## config.mk

```make
export PLATFORM = asap7
export DESIGN_NAME = cpu_fetch_unit
export DESIGN_NICKNAME = d
export VERILOG_FILES = /design/src/rtl/cpu_pkg.sv /design/src/rtl/cpu_fetch_unit_fifo.sv /design/src/rtl/cpu_fetch_unit.sv
export SDC_FILE = /design/constraint.sdc
export NUM_CORES = 1
export LEC_CHECK = 0
export ABC_AREA = 1
export BUFFER_PORTS_ARGS = -buffer_cell BUFx2_ASAP7_75t_R
export CAP_MARGIN = 10
export CORE_MARGIN = 1
export CORE_UTILIZATION = 50
export CORNER = TC
export CTS_CLUSTER_DIAMETER = 5
export DETAILED_ROUTE_END_ITERATION = 10
export GPL_TIMING_DRIVEN = 0
export HOLD_SLACK_MARGIN = 6.0
export PLACE_DENSITY = 0.71
export SKIP_CTS_REPAIR_TIMING = 1
export SLEW_MARGIN = 20
export SYNTH_ARGS = -nofsm -noshare
export SYNTH_HDL_FRONTEND = slang
export SYNTH_SLANG_ARGS = --single-unit
```

## constraint.sdc

```tcl
# times in ps, capacitances in fF
create_clock -name i_sys_clk -period 620 [get_ports i_sys_clk]
set_input_delay 124 -clock i_sys_clk [delete_from_list [all_inputs] [get_ports i_sys_clk]]
set_output_delay 124 -clock i_sys_clk [all_outputs]
set_load 2 [all_outputs]
```

## src/rtl/cpu_pkg.sv

```systemverilog
// Shared types for the instruction prefetch stage: fetch FSM states,
// PC increment and the queued {word, pc} entry.
package cpu_pkg;

  typedef enum logic [1:0] {
    IDLE,
    REQ,
    DISCARD
  } fetch_state_t;

  localparam logic [31:0] PC_STEP = 32'd4;

  typedef struct packed {
    logic [31:0] word;
    logic [31:0] pc;
  } fetch_entry_t;

endpackage

```

## src/rtl/cpu_fetch_unit_fifo.sv

```systemverilog
// Prefetch queue: synchronous FIFO of fetch entries with flush.
// A flush wins over a simultaneous push and pop.
module fetch_fifo
  import cpu_pkg::*;
#(
  parameter  int DEPTH = 4,
  localparam int AW    = $clog2(DEPTH),
  localparam int CW    = AW + 1
) (
  input  logic          i_clk,
  input  logic          i_rst_n,
  input  logic          i_push,
  input  logic          i_pop,
  input  logic          i_flush,
  input  fetch_entry_t  i_data,
  output fetch_entry_t  o_data,
  output logic [CW-1:0] o_count,
  output logic          o_empty,
  output logic          o_full
);

  fetch_entry_t  r_mem [DEPTH];
  logic [AW-1:0] r_wr_ptr;
  logic [AW-1:0] r_rd_ptr;
  logic [CW-1:0] r_count;
  logic          w_do_push;
  logic          w_do_pop;

  assign o_count   = r_count;
  assign o_empty   = (r_count == '0);
  assign o_full    = (r_count == CW'(DEPTH));
  assign w_do_pop  = i_pop && !o_empty;
  assign w_do_push = i_push && (!o_full || w_do_pop);

  always_ff @(posedge i_clk or negedge i_rst_n) begin
    if (!i_rst_n) begin
      r_wr_ptr <= '0;
      r_rd_ptr <= '0;
      r_count  <= '0;
    end else if (i_flush) begin
      r_wr_ptr <= '0;
      r_rd_ptr <= '0;
      r_count  <= '0;
    end else begin
      if (w_do_push) r_wr_ptr <= r_wr_ptr + AW'(1);
      if (w_do_pop)  r_rd_ptr <= r_rd_ptr + AW'(1);
      case ({w_do_push, w_do_pop})
        2'b10:   r_count <= r_count + CW'(1);
        2'b01:   r_count <= r_count - CW'(1);
        default: r_count <= r_count;
      endcase
    end
  end

  always_ff @(posedge i_clk) begin
    if (w_do_push && !i_flush) r_mem[r_wr_ptr] <= i_data;
  end

  // Head reads as zero while empty so stale slots never reach the decoder.
  assign o_data = o_empty ? '0 : r_mem[r_rd_ptr];

endmodule

```

## src/rtl/cpu_fetch_unit.sv

```systemverilog
// Instruction prefetch stage: issues word fetches over the ins_en/ins_ack
// handshake, queues returned words with their PCs, and handles redirects.
module cpu_fetch_unit
  import cpu_pkg::*;
#(
  parameter int          DEPTH    = 4,
  parameter logic [31:0] RESET_PC = 32'h0000_0000
) (
  input  logic        i_sys_clk,
  input  logic        i_sys_rst,
  input  logic        i_fetch_en,
  input  logic        i_redirect_en,
  input  logic [31:0] i_redirect_pc,
  output logic        o_ins_en,
  output logic [30:0] o_ins_addr,
  input  logic        i_ins_stl,
  input  logic        i_ins_ack,
  input  logic [31:0] i_ins_data,
  output logic        o_dec_valid,
  input  logic        i_dec_ready,
  output logic [31:0] o_dec_word,
  output logic [31:0] o_dec_pc
);

  localparam int CW = $clog2(DEPTH) + 1;

  fetch_state_t  r_state;
  logic [31:0]   r_pc;
  logic          r_ins_en;
  logic [30:0]   r_ins_addr;

  logic          w_ack;
  logic          w_push;
  logic          w_pop;
  logic          w_room;
  logic          w_issue;
  logic [31:0]   w_pc_next;
  logic [31:0]   w_redirect_pc;
  logic [CW-1:0] w_count;
  logic          w_empty;
  logic          w_full;
  fetch_entry_t  w_entry;
  fetch_entry_t  w_head;

  // A completion is only taken while the mru is not signalling busy.
  assign w_ack         = i_ins_ack && !i_ins_stl;
  assign w_push        = (r_state == REQ) && w_ack && !i_redirect_en;
  assign w_pop         = o_dec_valid && i_dec_ready && !i_redirect_en;
  assign w_pc_next     = r_pc + PC_STEP;
  assign w_redirect_pc = i_redirect_pc & ~32'd1;
  assign w_entry       = '{word: i_ins_data, pc: r_pc};

  // Credit: the queue must still have a slot after this cycle's push/pop.
  assign w_room  = w_push ? (w_pop ? !w_full : (w_count < CW'(DEPTH - 1)))
                          : (!w_full || w_pop);
  assign w_issue = i_fetch_en && w_room;

  always_ff @(posedge i_sys_clk or negedge i_sys_rst) begin
    if (!i_sys_rst) begin
      r_state    <= IDLE;
      r_pc       <= RESET_PC;
      r_ins_en   <= 1'b0;
      r_ins_addr <= RESET_PC[31:1];
    end else begin
      case (r_state)
        IDLE: begin
          if (i_redirect_en) begin
            r_pc <= w_redirect_pc;
          end else if (w_issue) begin
            r_ins_en   <= 1'b1;
            r_ins_addr <= r_pc[31:1];
            r_state    <= REQ;
          end
        end
        REQ: begin
          if (i_redirect_en) begin
            r_pc <= w_redirect_pc;
            if (w_ack) begin
              r_ins_en <= 1'b0;
              r_state  <= IDLE;
            end else begin
              r_state  <= DISCARD;
            end
          end else if (w_ack) begin
            r_pc <= w_pc_next;
            if (w_issue) begin
              r_ins_addr <= w_pc_next[31:1];
            end else begin
              r_ins_en <= 1'b0;
              r_state  <= IDLE;
            end
          end
        end
        DISCARD: begin
          if (i_redirect_en) r_pc <= w_redirect_pc;
          if (w_ack) begin
            r_ins_en <= 1'b0;
            r_state  <= IDLE;
          end
        end
        default: begin
          r_ins_en <= 1'b0;
          r_state  <= IDLE;
        end
      endcase
    end
  end

  fetch_fifo #(
    .DEPTH (DEPTH)
  ) u_fifo (
    .i_clk   (i_sys_clk),
    .i_rst_n (i_sys_rst),
    .i_push  (w_push),
    .i_pop   (w_pop),
    .i_flush (i_redirect_en),
    .i_data  (w_entry),
    .o_data  (w_head),
    .o_count (w_count),
    .o_empty (w_empty),
    .o_full  (w_full)
  );

  assign o_ins_en    = r_ins_en;
  assign o_ins_addr  = r_ins_addr;
  assign o_dec_valid = !w_empty;
  assign o_dec_word  = w_head.word;
  assign o_dec_pc    = w_head.pc;

endmodule

```

==> impl_metrics.csv <==
group,metric,value,unit
layout,antennaDiodeCount,0,
layout,final_layout_size_suffix_gt1_share,24.7,%
floorplan,fp.dieW,23.7,microns
worst_setup_path,required,496,ps
route,m3WireLength,2.51,mm
global_route,grt_max_degree,38,
timing,rsz0062_at_grt,"no",
timing,setup_violations,0,
worst_setup_path,cp-startpoint,"u_fifo.r_rd_ptr[0]$_DFFE_PN0P_",
global_route,first_global_vias,15600,
synthesis,synth_warnings,1,
timing,whs,22.8,ps
clock_tree,h-tree-depth,2,
global_route,m4_usage,3.19,%
worst_setup_path,crit_path_end_kind,"output pin",
timing,finalHoldViolations,0,
global_route,grt_util_m2,27.9,%
pwr,p_leak,240,nW
timing,min_period,515,ps
worst_setup_path,crit_top_cell,"BUFx2",
floorplan,num_io_pins,168,
clock_tree,cts.sinks,324,
worst_setup_path,timing.rr.start,"r_state[0]$_DFFE_PN0P_",
synthesis,ys_types,35,
synthesis,yosysSeqAreaShare,42.6,%
worst_setup_path,reg2reg_setup_slack,240,ps
run_status,status,"finished clean",
clock_tree,root_buffer,"BUFx8",
clock_tree,cts_tree,"done",
global_route,busiest_layer,"M2",
worst_setup_path,crit_arrival,391,ps
worst_setup_path,start_kind,"flip-flop",
timing,skew,12.2,ps
floorplan,die_h,23.7,microns
placement,hpwl,3.92,mm
route,vias,16900,
timing,post-route-period-util,83.1,%
synthesis,syn_inst,1786,
run,drv_cap,0,
route,avgRoutedWirePerCell,2.36,microns
layout,area_growth,18.1,%
route,wl_m4,548,microns
synthesis,postSynth.asyncResetShare,22.2,%
floorplan,row_count,80,
route,routed_wl,5.35,mm
layout,fill_cells,2475,
route,dr.pass1.iters,4,
hold_path,hold_path.class,"in2async",
worst_setup_path,r2r_cells,10,
timing,relSlewSlack,71.4,%
pwr,powerDensity,10100,mW/mm^2
timing,fmax,1940,MHz
global_route,grt_usage,11.4,%
floorplan,dieArea,564,sq um
route,drt_iter0_drc,239,
timing,report.final.slew_viol_count,0,
timing,tightest_slew,91.6,ps
clock_tree,clkLatencyLatePin,100,ps
clock_tree,clk_pin_slew_worst_paths,13,ps
global_route,grt_pass1_wl,8.25,mm
synthesis,synth_seq_cells,324,
synthesis,synth-main-ff-cell,"DFFHQNx1",
floorplan,coreArea,469,sq um
global_route,grt_overflow,0,
worst_setup_path,cpMaxStageDelayCell,"DFFASRHQNx1",
worst_setup_path,r2r_end,"u_fifo.r_mem[1][26]$_DFFE_PP_",
global_route,use_m3,22.3,%
placement,routabilityCongestion,0.581,
pwr,irDropWorstVdd,5.66,mV
synthesis,avgSynthCellArea,0.132,sq um
clock_tree,numCtsBuffers,46,
floorplan,start_util,50.4,%
route,wl_m2,2.14,mm
worst_setup_path,crit_chain,"BUFx2 > INVx1 > BUFx2 > BUFx2 > AO21x1 > AO21x1 > AOI21x1 > BUFx2",
route,ant_nets,0,
worst_setup_path,crit_path_max_fanout,10,
synthesis,synthesis.area,237,sq um
placement,io_buffer_count,165,
worst_setup_path,critical_path_class,"reg2out",
route,drc,0,
timing,setup_tns,0,ps
route,via_per_inst,7.45,
worst_setup_path,critPathMaxStageDelay,54,ps
layout,nNetsFinal,2143,
clock_tree,cts_max_path_buffers,3,
==> metal layers <==
metal | part of all wire (%) | vias up
M2 | 40 | 9335
M3 | 47 | 936
M4 | 10 | 154
M5 | 2.8 | 0
M7 | 0 | -
M6 | 0 | 0
M1 | - | 6482
==> how the worst max path moves through the flow <==
stage | slack (ps) | end | cells past startpoint
final | 105 | o_dec_pc[9] | 8
after global routing | 82 | o_dec_pc[7] | 8
after CTS | 99 | o_dec_pc[9] | 8
after detailed placement | 193 | u_fifo.r_mem[1][29]$_DFFE_PP_ | 11
after global placement | 195 | u_fifo.r_mem[1][29]$_DFFE_PP_ | 11
after floorplan | 258 | o_ins_addr[17]$_DFFE_PN0P_ | 11
==> worst max-delay path, delay by kind of cell, from the launching register on <==
family / cells / cell delay (ps)
buffers and inverters: 5 / 162
AO/OA/AOI/OAI: 3 / 72
flip-flops: 1 / 54
==> flip-flops by register name (all words and copies together), names as in the netlist <==
register / count
o_ins_addr: 31
o_ins_en: 1
r_pc: 31
r_state: 2
u_fifo.o_count: 3
u_fifo.r_mem: 252
u_fifo.r_rd_ptr: 2
u_fifo.r_wr_ptr: 2
==> placed cells by master (no fill, tap or decap), drive strengths merged <==
| cell type | netlist | final |
|---|---|---|
| AO21 | 525 | 525 |
| BUF | 134 | 362 |
| NOR2 | 325 | 325 |
| DFFHQN | 252 | 252 |
| AOI21 | 113 | 113 |
| INV | 95 | 111 |
| OAI21 | 86 | 86 |
| NAND2 | 78 | 78 |
| DFFASRHQN | 72 | 72 |
| TIEHI | 1 | 72 |
| NAND3 | 22 | 22 |
| AND2 | 16 | 16 |
| XOR2 | 15 | 15 |
| OA21 | 15 | 15 |
| AND3 | 10 | 10 |
| CKINVDC | 0 | 9 |
| AO32 | 8 | 8 |
| NOR3 | 6 | 6 |
| OR3 | 3 | 3 |
| OAI22 | 3 | 3 |
| AO22 | 2 | 2 |
| AOI22 | 1 | 1 |
| OA211 | 1 | 1 |
| XNOR2 | 1 | 1 |
| OR4 | 1 | 1 |
| TIELO | 1 | 1 |
==> cells in the mapped netlist, types with 16 or more instances <==
cell type / count / area (sq um)
AND2x2: 16 / 1.40
AO21x1: 455 / 39.8
AO21x2: 70 / 7.14
AOI21x1: 113 / 13.2
BUFx2: 89 / 6.49
BUFx3: 17 / 1.49
BUFx6f: 19 / 2.77
DFFASRHQNx1: 72 / 27.3
DFFHQNx1: 252 / 73.5
INVx1: 91 / 3.98
NAND2x1: 74 / 6.47
NAND3x1: 21 / 3.37
NOR2x1: 318 / 27.8
OAI21x1: 86 / 10.0
==> cell type report <==
| cell class | count | area [sq um] | area share (%) |
|---|---|---|---|
| Tap cell | 160 | 4.67 | 1.67 |
| Clock inverter | 25 | 4.78 | 1.71 |
| Buffer | 134 | 12.1 | 4.33 |
| Multi-Input combinational cell | 1231 | 119 | 42.7 |
| Clock buffer | 61 | 17.6 | 6.31 |
| Sequential cell | 324 | 101 | 36.1 |
| Tie cell | 73 | 3.19 | 1.14 |
| Timing Repair Buffer | 167 | 12.7 | 4.54 |
| Inverter | 95 | 4.24 | 1.52 |
==> kinds of logic after synthesis <==
logic type | Yosys count | share of synthesized area [%]
AOI/OAI and AO/OA | 754 | 31.1
xor gates and xnor gates | 16 | 1.09
and+or+nand+nor | 461 | 18.2
other | 2 | 0.0370
buffers and inverters | 229 | 6.90
DFF | 324 | 42.6
==> per-stage QoR <==
stage	instances	power, mW	area (sq um)	setup WS (ps)	util [%]
floorplan	1857	1.63	240	258	-
global placement	2182	1.85	256	195	54.7
detailed placement	2184	1.86	257	193	54.8
CTS	2270	2.83	279	98.9	59.6
global route	2270	2.91	279	82.4	59.6
finish	2270	2.82	279	105	59.6
==> report_power, final <==
group          switching [mW]  internal (mW)
combinational           0.531          0.415
sequential             0.0914          0.808
clock                   0.346          0.629
total                   0.969           1.85
No activity file was read; power rests on OpenSTA's default activity.
